## config.mk

```make
export PLATFORM = asap7
export DESIGN_NAME = dr_chan_sched
export DESIGN_NICKNAME = d
export VERILOG_FILES = /design/src/rtl/dr_sched_pkg.sv /design/src/rtl/dr_chan_port.sv /design/src/rtl/dr_chan_sched.sv
export SDC_FILE = /design/constraint.sdc
export NUM_CORES = 1
export LEC_CHECK = 0
export ABC_AREA = 1
export BUFFER_PORTS_ARGS = -buffer_cell BUFx2_ASAP7_75t_R
export CORE_MARGIN = 1
export CORE_UTILIZATION = 35
export CORNER = WC
export DETAILED_ROUTE_END_ITERATION = 16
export REMOVE_ABC_BUFFERS = 1
export SYNTH_ARGS = -nofsm -noshare
export SYNTH_HDL_FRONTEND = slang
export SYNTH_HIERARCHICAL = 1
export SYNTH_MINIMUM_KEEP_SIZE = 0
export SYNTH_SLANG_ARGS = --single-unit
```

## constraint.sdc

```tcl
# times in ps, capacitances in fF
create_clock -name clk -period 426 [get_ports clk]
set_clock_uncertainty 5 [all_clocks]
set_input_delay 85.2 -clock clk [delete_from_list [all_inputs] [get_ports clk]]
set_output_delay 85.2 -clock clk [all_outputs]
set_load 1 [all_outputs]
```

## src/rtl/dr_sched_pkg.sv

```systemverilog
// Shared state types and parameter defaults for the dual-rail channel scheduler.
package dr_sched_pkg;

  localparam int DEF_WIDTH       = 8;
  localparam int DEF_SYNC_STAGES = 2;

  typedef enum logic [1:0] {
    G_IDLE = 2'd0,
    G_REQ  = 2'd1,
    G_REL  = 2'd2,
    G_RUN  = 2'd3
  } go_state_t;

  typedef enum logic [1:0] {
    C_WAIT = 2'd0,
    C_PEND = 2'd1,
    C_ACK  = 2'd2
  } chan_state_t;

endpackage

```

## src/rtl/dr_chan_port.sv

```systemverilog
// One dual-rail 4-phase input channel: completion/spacer/conflict detection,
// synchronizers for the handshake-level signals, the channel FSM and its ack.
module dr_chan_port
  import dr_sched_pkg::*;
#(
  parameter int WIDTH       = DEF_WIDTH,
  parameter int SYNC_STAGES = DEF_SYNC_STAGES
) (
  input  logic             clk,
  input  logic             reset_n,
  input  logic             enable,
  input  logic             grant,
  input  logic [WIDTH-1:0] r0,
  input  logic [WIDTH-1:0] r1,
  output logic             req,
  output logic             ack,
  output logic             conflict
);

  chan_state_t            state;
  chan_state_t            state_nxt;
  logic                   complete;
  logic                   spacer;
  logic [SYNC_STAGES-1:0] complete_sync;
  logic [SYNC_STAGES-1:0] spacer_sync;
  logic                   complete_s;
  logic                   spacer_s;

  assign complete   = &(r0 | r1);
  assign spacer     = ~|(r0 | r1);
  assign conflict   = |(r0 & r1);
  assign complete_s = complete_sync[SYNC_STAGES-1];
  assign spacer_s   = spacer_sync[SYNC_STAGES-1];

  // A freshly synchronized completion requests immediately from C_WAIT, so a
  // grant in that cycle goes straight to C_ACK; otherwise the channel parks
  // in C_PEND. Kept outside the FSM block so grant never feeds back into req.
  assign req = (state == C_PEND) || ((state == C_WAIT) && enable && complete_s);
  assign ack = (state == C_ACK);

  // Only the level-type completion/spacer flags are synchronized; the data
  // rails are held stable by the sender until we acknowledge.
  always_ff @(posedge clk or negedge reset_n) begin
    if (!reset_n) begin
      complete_sync <= '0;
      spacer_sync   <= '0;
    end else begin
      complete_sync[0] <= complete;
      spacer_sync[0]   <= spacer;
      for (int i = 1; i < SYNC_STAGES; i++) begin
        complete_sync[i] <= complete_sync[i-1];
        spacer_sync[i]   <= spacer_sync[i-1];
      end
    end
  end

  // Channel FSM state register.
  always_ff @(posedge clk or negedge reset_n) begin
    if (!reset_n) begin
      state <= C_WAIT;
    end else begin
      state <= state_nxt;
    end
  end

  // Channel FSM next state: wait for a complete word, hold it until granted,
  // then acknowledge until the sender returns to spacer.
  always_comb begin
    state_nxt = state;
    case (state)
      C_WAIT: begin
        if (enable && complete_s) begin
          state_nxt = grant ? C_ACK : C_PEND;
        end
      end
      C_PEND: begin
        if (grant) begin
          state_nxt = C_ACK;
        end
      end
      C_ACK: begin
        if (spacer_s) begin
          state_nxt = C_WAIT;
        end
      end
      default: state_nxt = C_WAIT;
    endcase
  end

endmodule

```

## src/rtl/dr_chan_sched.sv

```systemverilog
// Scheduler between a Teak asynchronous top and a clocked stream: runs the go
// handshake, collects words from two dual-rail channels and forwards them
// through a one-entry valid/ready register with round-robin arbitration.
module dr_chan_sched
  import dr_sched_pkg::*;
#(
  parameter int WIDTH       = DEF_WIDTH,
  parameter int SYNC_STAGES = DEF_SYNC_STAGES
) (
  input  logic             clk,
  input  logic             reset_n,
  input  logic             start,
  output logic             go_0r,
  input  logic             go_0a,
  input  logic [WIDTH-1:0] ch0_0r0,
  input  logic [WIDTH-1:0] ch0_0r1,
  output logic             ch0_0a,
  input  logic [WIDTH-1:0] ch1_0r0,
  input  logic [WIDTH-1:0] ch1_0r1,
  output logic             ch1_0a,
  output logic             out_valid,
  input  logic             out_ready,
  output logic [WIDTH-1:0] out_data,
  output logic             out_src,
  output logic             busy,
  output logic             err
);

  go_state_t              go_state;
  go_state_t              go_nxt;
  logic [SYNC_STAGES-1:0] go_ack_sync;
  logic                   go_ack_s;
  logic                   req0;
  logic                   req1;
  logic                   conflict0;
  logic                   conflict1;
  logic                   grant0;
  logic                   grant1;
  logic                   last_grant;
  logic                   reg_free;

  assign go_ack_s = go_ack_sync[SYNC_STAGES-1];
  assign go_0r    = (go_state == G_REQ);
  assign busy     = (go_state != G_IDLE);
  assign reg_free = !out_valid || out_ready;

  dr_chan_port #(
    .WIDTH       (WIDTH),
    .SYNC_STAGES (SYNC_STAGES)
  ) u_port0 (
    .clk      (clk),
    .reset_n  (reset_n),
    .enable   (busy),
    .grant    (grant0),
    .r0       (ch0_0r0),
    .r1       (ch0_0r1),
    .req      (req0),
    .ack      (ch0_0a),
    .conflict (conflict0)
  );

  dr_chan_port #(
    .WIDTH       (WIDTH),
    .SYNC_STAGES (SYNC_STAGES)
  ) u_port1 (
    .clk      (clk),
    .reset_n  (reset_n),
    .enable   (busy),
    .grant    (grant1),
    .r0       (ch1_0r0),
    .r1       (ch1_0r1),
    .req      (req1),
    .ack      (ch1_0a),
    .conflict (conflict1)
  );

  // Synchronizer for the asynchronous go acknowledge.
  always_ff @(posedge clk or negedge reset_n) begin
    if (!reset_n) begin
      go_ack_sync <= '0;
    end else begin
      go_ack_sync[0] <= go_0a;
      for (int i = 1; i < SYNC_STAGES; i++) begin
        go_ack_sync[i] <= go_ack_sync[i-1];
      end
    end
  end

  // Go FSM state register.
  always_ff @(posedge clk or negedge reset_n) begin
    if (!reset_n) begin
      go_state <= G_IDLE;
    end else begin
      go_state <= go_nxt;
    end
  end

  // Go FSM next state: one full 4-phase cycle on the go channel, then run
  // until reset. start is only looked at while idle.
  always_comb begin
    go_nxt = go_state;
    case (go_state)
      G_IDLE:  if (start)     go_nxt = G_REQ;
      G_REQ:   if (go_ack_s)  go_nxt = G_REL;
      G_REL:   if (!go_ack_s) go_nxt = G_RUN;
      G_RUN:   go_nxt = G_RUN;
      default: go_nxt = G_IDLE;
    endcase
  end

  // Round-robin arbiter: a tie goes to the channel that was not granted last.
  always_comb begin
    grant0 = 1'b0;
    grant1 = 1'b0;
    if (reg_free) begin
      if (req0 && req1) begin
        if (last_grant) grant0 = 1'b1;
        else            grant1 = 1'b1;
      end else if (req0) begin
        grant0 = 1'b1;
      end else if (req1) begin
        grant1 = 1'b1;
      end
    end
  end

  // Output register: loads on grant (even in the cycle the old word drains),
  // otherwise clears valid once the consumer takes the word. err is sticky.
  always_ff @(posedge clk or negedge reset_n) begin
    if (!reset_n) begin
      out_valid  <= 1'b0;
      out_data   <= '0;
      out_src    <= 1'b0;
      last_grant <= 1'b1;
      err        <= 1'b0;
    end else begin
      if (grant0 || grant1) begin
        out_valid  <= 1'b1;
        out_data   <= grant1 ? ch1_0r1 : ch0_0r1;
        out_src    <= grant1;
        last_grant <= grant1;
        if ((grant0 && conflict0) || (grant1 && conflict1)) begin
          err <= 1'b1;
        end
      end else if (out_ready) begin
        out_valid <= 1'b0;
      end
    end
  end

endmodule

```

## Word level (Yosys, flattened, before mapping)

Index checks and enable logic that the tools add are counted.

- Bits in registers: 28
- Word-level logic and storage cells: 91
- Output and inout bits: 15
- Input port bits: 37

- Multiplexer cells: 26
- Bitwise operators: 4
- Equality and inequality tests: 16
- Reduce and logical (&&, ||, !) cells: 32

Operators by type and width:

| kind | count |
|---|---|
| 8-bit OR reduction | 4 |
| 2-bit 2-to-1 mux | 11 |
| 8-bit bitwise AND | 2 |
| 8-bit bitwise OR | 2 |
| 8-bit AND reduction | 2 |
| 2-bit != test, second input constant | 6 |
| 2-bit case mux with 3 select lines | 2 |
| 1-bit 2-to-1 mux | 11 |
| 1-bit logical AND | 9 |
| 3-bit AND reduction | 3 |
| 2-bit equality test, second input constant | 4 |
| 8-bit 2-to-1 mux | 1 |
| 2-bit case mux with 4 select lines | 1 |
| 2-bit by 1-bit equality test with 1-bit output, second input constant | 3 |
| 2-bit zero test | 3 |
| 2-bit by 1-bit != test with 1-bit output, second input constant | 3 |
| 1-bit logical OR | 5 |
| 2-bit nonzero test | 2 |
| 1-bit zero test | 3 |
| 2-bit AND reduction | 1 |

## Depth between registers and ports, before layout

Gate-level depths: netlist (run 1).

- Depth in word-level cells: 11
- Gate-level depth with buffers: 12
- Depth with buffers taken out: 11

## By module

The synthesis (run 1) kept the hierarchy.

By module, submodules not included:

| module | seq. area each (um2) | area an instance (um2) | instances | cells an instance |
|---|---|---|---|---|
| dr_chan_port | 2.274 | 7.494 | 2 | 59 |
| dr_chan_sched | 6.065 | 14.478 | 1 | 99 |

## Worst setup path before layout (run 1)

Ideal clock, no wire load.

- Kind: register to register
- Start point: register go_state[0]
- End point: register u_port1.state[0]
- Data arrival time: 430.6 ps
- Period minus slack after synthesis: 469.7 ps
- Buffers on the path: 1
- Cell stages (with the launch flop): 13
- Setup time: 34.0 ps
- Path slack: -43.7 ps
- Data required time: 387.0 ps
- Path through: DFFASRHQNx1 AND2x2 INVx1 INVx1 NOR2x1 NOR2x1 NOR2x1 INVx3 NOR2x2 NOR2x2 BUFx6f NOR2x1 OA21x2

- Elaborated cells between the ends (all ways): 19
- Those cells by class: 2 x eq/ne; 7 x mux; 10 x reduce/logical

RTL lines:

| what | line | text |
|---|---|---|
| from (decl) | dr_chan_sched.sv:29 | `go_state_t go_state;` |
| from (signal assigned) | dr_chan_sched.sv:94 | `go_state <= go_nxt;` |
| 2-bit nonzero test (*) | dr_chan_sched.sv:44 | `assign busy = (go_state != G_IDLE);` |
| via busy | dr_chan_sched.sv:25 | `output logic busy,` |
| 1-bit logical AND (*) (2 in a row) | dr_chan_port.sv:38 | `assign req = (state == C_PEND) \|\| ((state == C_WAIT) && enable && complete_s);` |
| 1-bit logical OR (*) | dr_chan_port.sv:38 |  |
| via req0 | dr_chan_sched.sv:33 | `logic req0;` |
| 1-bit 2-to-1 mux / 1-bit logical AND (equally long branches) | dr_chan_sched.sv:119, dr_chan_sched.sv:116 |  |
| 1-bit 2-to-1 mux (*) | dr_chan_sched.sv:116 | `if (req0 && req1) begin` |
| 1-bit 2-to-1 mux (*) | dr_chan_sched.sv:115 | `if (reg_free) begin` |
| via grant1 | dr_chan_sched.sv:38 | `logic grant1;` |
| 2-bit 2-to-1 mux | dr_chan_port.sv:73 | `state_nxt = grant ? C_ACK : C_PEND;` |
| 2-bit 2-to-1 mux | dr_chan_port.sv:72 | `if (enable && complete_s) begin` |
| 2-bit case mux with 3 select lines | dr_chan_port.sv:70 | `case (state)` |
| to (signal assigned) | dr_chan_port.sv:62 | `state <= state_nxt;` |
| to (decl) | dr_chan_port.sv:20 | `chan_state_t state;` |

The timed path passes the listed nets; every way through them passes the cells marked *. The select of a mux whose other input is x is not followed.
A chain may end at the register's enable or synchronous reset.

## Worst setup path after layout (run 1)

- Start point: register go_state[0]
- End point: register out_data[4]

- Elaborated cells between the ends (all ways): 17
- Those cells by class: 8 x mux; 9 x reduce/logical

RTL lines:

| what | line | text |
|---|---|---|
| 2-bit nonzero test (*) | dr_chan_sched.sv:44 |  |
| 1-bit logical AND (*) (2 in a row) | dr_chan_port.sv:38 |  |
| 1-bit logical OR (*) | dr_chan_port.sv:38 |  |
| via req0 | dr_chan_sched.sv:33 |  |
| 1-bit 2-to-1 mux / 1-bit logical AND (equally long branches) | dr_chan_sched.sv:119, dr_chan_sched.sv:116 |  |
| 1-bit 2-to-1 mux | dr_chan_sched.sv:116 |  |
| 1-bit 2-to-1 mux | dr_chan_sched.sv:115 |  |
| 8-bit 2-to-1 mux / 1-bit logical OR (equally long branches) | dr_chan_sched.sv:139, dr_chan_sched.sv:137 |  |
| to (signal assigned) | dr_chan_sched.sv:139 | `out_data <= grant1 ? ch1_0r1 : ch0_0r1;` |
| to (decl) | dr_chan_sched.sv:23 | `output logic [WIDTH-1:0] out_data,` |

The timed path passes the listed nets; every way through them passes the cells marked *.

==> results of run 1 <==
[power by group through the flow]
stage / clock network [mW] / logic (mW) / registers (mW)
3_3_place_gp: 0 / 0.211 / 0.0925
2_1_floorplan: 0 / 0.153 / 0.0943
5_1_grt: 0.0273 / 0.233 / 0.0917
3_5_place_dp: 0 / 0.213 / 0.0926
6_report: 0.0253 / 0.220 / 0.0908
4_1_cts: 0.0260 / 0.222 / 0.0909
[path summary, 6_finish.rpt]
kind                       depth (start not counted)                     end  slack [ps]                   start
max                                               12             out_data[4]         -26             go_state[0]
min                                                2          go_ack_sync[0]          10                   go_0a
max reg2reg                                       12             out_data[4]         -26             go_state[0]
min reg2reg                                        1  u_port0/spacer_sync[1]          47  u_port0/spacer_sync[0]
max in group asynchronous                          3             out_data[6]         273                 reset_n
min in group asynchronous                          2        u_port0/state[0]          14                 reset_n
[per-layer routing]
layer / global-route usage / share of wire
M7: 0 / 0
M6: 0 / 0
M5: 0.0105 / 0.029
M4: 0.0295 / 0.10
M3: 0.102 / 0.45
M2: 0.121 / 0.41
[final cells by class]
type	instances	area (um2)
fillers	453	42.9
multi-input cells	148	16.7
clock inverters	1	0.0729
repair buffers	77	5.90
flip-flops and latches	28	10.6
tie cells	28	1.22
clock buffers	3	0.219
inverters	36	1.75
well taps	66	1.92
[registers in the layout (all words and copies together), names as in the netlist]
signal	count
out_src	1
u_port1/spacer_sync	2
u_port0/spacer_sync	2
out_data	8
go_state	2
last_grant	1
out_valid	1
u_port0/complete_sync	2
u_port1/state	2
u_port1/complete_sync	2
u_port0/state	2
err	1
go_ack_sync	2
[placed cells by master (no fill, tap or decap), drive strengths merged]
master     instances
AOI21             10
OA21               2
OR2                1
TIEHI             28
OAI21             14
AO21               3
DFFASRHQN         28
NOR2              49
BUF               80
AND2              12
NAND2             55
MAJ                1
NAND3              1
INV               37
[kinds of logic after synthesis]
logic type	count (synthesis)	synth area share
AOI/OAI and AO/OA	29	0.111
adders and majority gates	1	0.00445
buffers and inverters	39	0.0767
DFF	28	0.360
other	3	0.00445
and+or+nand+nor	117	0.443
[timing repair]
action / in CTS / in global routing
hold buffers: 2 / 0
endpoints found under the setup margin: 16 / 17
gates cloned: 1 / 0
pin swaps: 7 / 2
gates resized for setup: 6 / 0
setup buffers: 5 / 2
endpoints found under the hold margin: 14 / 0
==> impl_metrics.yaml, run 1 <==
outcome:
  failed_checks: "setup timing"
  status: "finished, violations left"
pwr:
  switching_power_mw: 0.151
  powerDensity_nw_per_um2: 8770
  power_frac_comb: 0.655
  power.internal_mw: 0.186
  pwr-share-seq: 0.270
  power.total_mw: 0.337
  switching_share: 0.448
  ir_worst_vdd_v: 0.00324
  p_leak_nw: 378
  p_clk_frac: 0.075
floorplanning:
  die_y_um: 11.2
  io_pins: 52
  num_rows: 33
  coreArea_um2: 81.3
  die_x_um: 11.2
  die-area_um2: 125
  start_util: 0.362
cts:
  path_clk_slew_ps: 79
  clockBufferDepth: 2
  htreeDepth: 1
  numCtsBuffers: 3
  cts_tree: "done"
  clock_latency_ps: 80
  cts_root_buf: "BUFx2"
  clock_sinks: 28
routing:
  detail_route.first_pass.iterations: 2
  routed_wl_um: 509
  drc_errors: 0
  wl_per_cell_um: 1.32
  m4WireLength_um: 53
  wl_m2_um: 209
  drt_iter0_markers: 25
  routed_via_density: 5.11
  m3_length_um: 231
  ant_nets: 0
  vias: 1977
yosys:
  netlist_area_um2: 29.5
  avgSynthCellArea_um2: 0.136
  async_flop_share: 1.00
  yosysTopAreaCell: "DFFASRHQNx1"
  yosys.cell_count.top_type: "NAND2x1"
  synth-seq-cells: 28
  ys_types: 21
  ys_warn_count: 34
  syn-instance-count: 217
  synth_commonest_cells: "NAND2x1, NOR2x1, INVx1, DFFASRHQNx1, NAND2x2"
  seq_area_frac_synth: 0.360
  ys.flop_type: "DFFASRHQNx1"
  yosys-top-cells-area: "DFFASRHQNx1, NAND2x1, NAND2x2, NOR2x1, NOR2x2"
  synth_top_area_share: 0.360
timing:
  hold_ws_ps: 9.95
  rsz0062_at_grt: "yes"
  finalSetupTns_ps: -238
  fin_crit_sh: 1.06
  drv_slew: 0
  slew_headroom: 0.673
  tightestPinTransition_ps: 105
  setup_slack_ps: -25.7
  fin_crit_ps: 452
  fmax_ghz: 2.21
  setup_viol: 14
  hold_viol: 0
setup_path:
  crit_type: "flip-flop to flip-flop"
  crit_family: "simple AND/OR/NAND/NOR gates"
  cp_max_fo: 7
  worstSetupStartpointType: "flip-flop"
  critPathMostFrequentCell: "NOR2x1"
  required_ps: 473
  arrival_ps: 499
  cp_slowest_cell: "DFFASRHQNx1"
  max_stage_delay_ps: 109
  crit_chain: "AND2x2 -> INVx2 -> INVx2 -> NOR2x1 -> NOR2x1 -> NOR2x1 -> INVx3 -> NOR2x2 -> NOR2x2 -> BUFx6f -> AND2x4 -> OAI21x1"
  end_kind: "flip-flop"
  path_buf_inv: 4
run:
  maxCapViolations: 0
cells_and_area:
  drive_gt1_frac: 0.452
  fin_cells: 387
  layout.nets: 359
  diodes: 0
  fin_util: 0.472
  area_growth_pct: 30.2
  design_area_um2: 38.4
global_route:
  grt_pass1_wl_um: 856
  grt_overflow: 0
  grt_usage: 0.0537
  grt_max_degree: 17
  grt_pass1_vias: 1968
placed_design:
  pre_cts_slack_ps: -32.6
  dp_cells: 373
  place_congestion: 0.532
  dp_hpwl_um: 443
  place_area_um2: 37.1
  numPortBuffers: 51
worst_hold_path:
  hp-class: "primary input to flip-flop"
Power figures use the tool's default switching activity.
==> run 2, diff against run 1 <==
--- a/config.mk
+++ b/config.mk
@@ -11,6 +11,7 @@
 export CORE_UTILIZATION = 35
 export CORNER = WC
 export DETAILED_ROUTE_END_ITERATION = 16
+export RECOVER_POWER = 100
 export REMOVE_ABC_BUFFERS = 1
 export SYNTH_ARGS = -nofsm -noshare
 export SYNTH_HDL_FRONTEND = slang
==> constraint.sdc (replaced) <==
# times in ps, capacitances in fF
create_clock -name clk -period 426 [get_ports clk]
set_clock_uncertainty 5 [all_clocks]
set_input_delay 42.6 -clock clk [delete_from_list [all_inputs] [get_ports clk]]
set_output_delay 42.6 -clock clk [all_outputs]
set_load 1 [all_outputs]
==> run 2 against run 1 <==
The flow still finishes with violations (setup timing). Wire length up 1.4%. Via count increased by 0.25%. Sequential power hardly changed. Sequential share of layout area fell by 0.69 points. Final area rose by 2.5%. Setup slack lost 4.8 ps. Clock-buffer cell count did not move. Cell count is 2.8% higher. Non-clock buffer count is 11 higher. Flip-flop and latch count unchanged. Clock power about the same. Critical path type unchanged. Utilization grew 1.2 points.
==> impl_metrics.yaml, run 2 (synthesized netlist as in run 1, its figures left out) <==
timing:
  drv_slew: 0
  setup_slack_ps: -30.5
  setup_viol: 15
  rsz0062_at_grt: "yes"
  slew_headroom: 0.388
  finalSetupTns_ps: -287
  tightestPinTransition_ps: 196
  fmax_ghz: 2.19
  fin_crit_sh: 1.07
  fin_crit_ps: 457
  hold_viol: 0
  hold_ws_ps: 0.392
cells_and_area:
  area_growth_pct: 33.5
  fin_cells: 398
  layout.nets: 370
  fin_util: 0.484
  final_cell_mix: "BUFx2, NAND2x1, NOR2x1"
  top_register: "out_data"
  largest_reg_flops: 8
  fillCellCount: 453
  diodes: 0
  drive_gt1_frac: 0.467
  final_common_cell: "BUFx2"
cts:
  clock_latency_ps: 80
  cts_tree: "done"
  clockBufferDepth: 2
  htreeDepth: 1
  cts_root_buf: "BUFx2"
  numCtsBuffers: 3
  path_clk_slew_ps: 77
  clock_sinks: 28
routing:
  vias: 1982
  routed_via_density: 4.98
  drt_iter0_markers: 20
  m3_length_um: 234
  m4WireLength_um: 55
  ant_nets: 0
  detail_route.first_pass.iterations: 2
  drc_errors: 0
  wl_per_cell_um: 1.30
  wl_m2_um: 207
  routed_wl_um: 516
floorplanning:
  num_rows: 33
  die_x_um: 11.2
  die-area_um2: 125
  die_y_um: 11.2
  start_util: 0.362
  coreArea_um2: 81.3
  io_pins: 52
setup_path:
  r2r_cells: 12
  required_ps: 474
  cp_max_fo: 7
  worstSetupStartpointType: "flip-flop"
  r2r_setup_slack_ps: -31
  max_stage_delay_ps: 108
  crit_chain: "AND2x2 -> INVx2 -> INVx2 -> NOR2x1 -> NOR2x1 -> NOR2x1 -> INVx3 -> NOR2x2 -> NOR2x2 -> BUFx6f -> AND2x4 -> OAI21x1"
  end_kind: "flip-flop"
  crit_type: "flip-flop to flip-flop"
  path_buf_inv: 4
  worst_r2r_endpoint: "out_data[4]"
  reg2reg_from: "go_state[1]"
  critPathMostFrequentCell: "NOR2x1"
  cp_slowest_cell: "DFFASRHQNx1"
  crit_family: "simple AND/OR/NAND/NOR gates"
  arrival_ps: 504
outcome:
  failed_checks: "setup timing"
  status: "finished, violations left"
placed_design:
  numPortBuffers: 51
  dp_cells: 372
  dp_hpwl_um: 438
  place_congestion: 0.537
pwr:
  powerDensity_nw_per_um2: 8760
  ir_worst_vdd_v: 0.00341
  power.total_mw: 0.345
  p_leak_nw: 392
global_route:
  grt_pass1_wl_um: 864
  grt_overflow: 0
  grt_usage: 0.0535
  grt_max_degree: 29
  grt_pass1_vias: 1985
run:
  maxCapViolations: 0
worst_hold_path:
  hp-class: "primary input to async pin"
[run 2: cell count changes in the layout (fill, tap and decap cells not counted)]
cell,change
BUFx2,+10
BUFx6f,+3
BUFx3,-2
INVx1,+1
INVx2,-1
NAND2x1,-1
NAND2x2,+1
NOR2x1,+1
NOR2x2,-1
[run 2: layout make-up]
type / count / area [um2] / area share
clock buffers: 3 / 0.219 / 0.00556
clock inverters: 1 / 0.0729 / 0.00185
inverters: 36 / 1.74 / 0.0441
multi-input cells: 148 / 16.7 / 0.423
flip-flops and latches: 28 / 10.6 / 0.270
well taps: 66 / 1.92 / 0.0489
tie cells: 28 / 1.22 / 0.0311
repair buffers: 88 / 6.90 / 0.175
[run 2: per-layer routing]
layer,vias to the layer above,GRT usage,part of all wire
M1,842,-,-
M2,1034,0.117,0.40
M3,88,0.103,0.45
M4,18,0.0302,0.11
M5,0,0.0111,0.033
M6,0,0,0
M7,-,0,0
[run 2: repair_timing]
item,4_1_cts,5_1_grt
endpoints found under the setup margin,16,16
cloned,1,0
hold buffers,16,1
gates resized for setup,5,7
hold endpoints to repair,38,1
setup buffers,1,3
pin swaps,6,5
[run 2: where the power goes]
part / switching [mW] / total, mW / internal [mW]
Sequential: 0.0110 / 0.0908 / 0.0797
Clock: 0.0187 / 0.0253 / 0.00662
Combinational: 0.123 / 0.229 / 0.105
Total: 0.153 / 0.345 / 0.191
[run 2: how the worst max path moves through the flow]
stage                  endpoint  cells after the start        start
finish              out_data[4]                     12  go_state[1]
CTS                 out_data[4]                     12  go_state[1]
global placement            err                     11  go_state[0]
floorplan               out_src                      9  go_state[0]
global route        out_data[2]                     11  go_state[0]
detailed placement          err                     11  go_state[0]
[run 2: metrics by stage]
| stage | worst slack, ps | cell area (um2) |
|---|---|---|
| floorplan | -108 | 30.0 |
| global placement | -26.7 | 37.1 |
| detailed placement | -32.5 | 37.1 |
| CTS | -28.5 | 38.9 |
| global route | -51.7 | 39.4 |
| finish | -30.5 | 39.4 |
[run 2: worst reg2reg max path, stage by stage, from the launching register on]
cell and delay [ps]:
DFFASRHQNx1 108, AND2x2 43, INVx2 17, INVx2 12, NOR2x1 20, NOR2x1 24, NOR2x1 38, INVx3 23
NOR2x2 20, NOR2x2 29, BUFx6f 42, AND2x4 32, OAI21x1 16
==> run 3, diff against run 2 <==
--- a/config.mk
+++ b/config.mk
@@ -11,6 +11,7 @@
 export CORE_UTILIZATION = 35
 export CORNER = WC
 export DETAILED_ROUTE_END_ITERATION = 16
+export PLACE_DENSITY_LB_ADDON = 0.1
 export RECOVER_POWER = 100
 export REMOVE_ABC_BUFFERS = 1
 export SYNTH_ARGS = -nofsm -noshare
==> run 3 against run 2 <==
The run still ends with setup timing unresolved. Final area grew 0.26%. Wire length shrank 0.39%. Combinational power is essentially flat. Setup slack gained 9.5 ps. Via count shrank 3.1%. Sequential share of layout area shrank 0.070 points. Hold slack gained 0.32 ps. Clock-buffer cell count is the same. Flip-flop and latch count is the same. Largest power group unchanged.
==> impl_metrics.yaml, run 3 (synthesized netlist as in run 1, its figures left out) <==
global_route:
  grtUsagem3: 0.115
  grt_pass1_vias: 2056
  use_m2: 0.118
  grt_pass1_wl_um: 894
  top_usage_layer: "M2"
  grt_usage: 0.0559
  grt_max_degree: 29
  grtUsagem4: 0.0211
  grt_overflow: 0
pwr:
  ir_worst_vdd_v: 0.00318
  p_leak_nw: 395
  powerDensity_nw_per_um2: 8750
cts:
  cts_root_buf: "BUFx2"
  clock_sinks: 28
  htreeDepth: 1
  cts_tree: "done"
  clock_latency_ps: 79
  numCtsBuffers: 3
  path_clk_slew_ps: 79
  clockBufferDepth: 2
cells_and_area:
  fin_util: 0.485
  area_growth_pct: 33.9
  fillCellCount: 470
  layout.nets: 370
  top_register: "out_data"
  final_cell_mix: "BUFx2, NAND2x1, NOR2x1"
  diodes: 0
  final_common_cell: "BUFx2"
  drive_gt1_frac: 0.476
  largest_reg_flops: 8
floorplanning:
  num_rows: 33
  die_y_um: 11.2
  start_util: 0.362
  die-area_um2: 125
  coreArea_um2: 81.3
  die_x_um: 11.2
  io_pins: 52
routing:
  drc_errors: 0
  ant_nets: 0
  wl_per_cell_um: 1.29
  routed_wl_um: 514
  detail_route.first_pass.iterations: 2
  routed_via_density: 4.83
  drt_iter0_markers: 38
  vias: 1921
setup_path:
  worst_r2r_endpoint: "out_data[5]"
  reg2reg_from: "go_state[0]"
  cp_max_fo: 7
  worstSetupStartpointType: "flip-flop"
  end_kind: "flip-flop"
  required_ps: 476
  r2r_cells: 12
  arrival_ps: 497
  r2r_setup_slack_ps: -21
  crit_type: "flip-flop to flip-flop"
timing:
  setup_slack_ps: -21.0
  fmax_ghz: 2.24
  rsz0062_at_grt: "yes"
  fin_crit_ps: 447
  tightestPinTransition_ps: 191
  setup_viol: 12
  fin_crit_sh: 1.05
  slew_headroom: 0.402
  drv_slew: 0
  finalSetupTns_ps: -191
  hold_viol: 0
outcome:
  failed_checks: "setup timing"
  status: "finished, violations left"
placed_design:
  numPortBuffers: 51
  pre_cts_slack_ps: -24.9
  dp_hpwl_um: 453
  place_congestion: 0.526
worst_hold_path:
  hp-class: "primary input to async pin"
run:
  maxCapViolations: 0
[run 3: timing repair]
action                                 in CTS  in global routing
setup buffers                               2                  2
resized for setup                           7                  2
pin swaps                                  12                  3
endpoints found under the hold margin      38                  1
hold buffers                               15                  1
setup endpoints to repair                  15                 15
[run 3: per-stage QoR]
step / cells / area [um2] / hold WS, ps / total power, mW
final: 398 / 39.5 / 0.717 / 0.345
after global routing: 398 / 39.5 / 0.464 / 0.363
after CTS: 395 / 39.2 / 0.277 / 0.348
after detailed placement: 374 / 37.4 / 44.5 / 0.314
after global placement: 374 / 37.4 / 44.4 / 0.312
after floorplan: 239 / 30.0 / -5.24 / 0.247
[run 3: routing by layer]
metal  vias to the layer above  routed length, um
M7                           -                  0
M6                           0                  0
M5                           0                 26
M4                          26                 36
M3                          64                250
M2                         990                201
M1                         841                  -
[run 3: power breakdown]
| group | switching [mW] | internal (mW) |
|---|---|---|
| clock network | 0.0186 | 0.00663 |
| logic | 0.123 | 0.106 |
| registers | 0.0108 | 0.0797 |
[run 3: worst max-delay path, stage by stage, from the launching register on]
cell         delay [ps]
DFFASRHQNx1         105
AND2x2               43
INVx2                17
INVx2                12
NOR2x1               19
NOR2x1               24
NOR2x1               37
INVx3                24
NOR2x2               20
NOR2x2               31
BUFx6f               42
AND2x4               30
OAI21x1              16
[run 3: how the worst max path moves through the flow]
stage	startpoint	end	slack, ps
2_1_floorplan	go_state[0]	out_src	-108
3_3_place_gp	go_state[0]	err	-23
3_5_place_dp	go_state[1]	out_data[5]	-25
4_1_cts	go_state[1]	out_data[5]	-27
5_1_grt	go_state[0]	out_data[5]	-37
6_report	go_state[0]	out_data[5]	-21
[run 3: final cells by class]
class | count | area, um2 | area share
well taps | 66 | 1.92 | 0.0488
clock inverters | 1 | 0.0729 | 0.00185
multi-input cells | 147 | 16.6 | 0.422
flip-flops and latches | 28 | 10.6 | 0.269
repair buffers | 89 | 7.01 | 0.178
inverters | 36 | 1.75 | 0.0443
clock buffers | 3 | 0.219 | 0.00554
tie cells | 28 | 1.22 | 0.0310
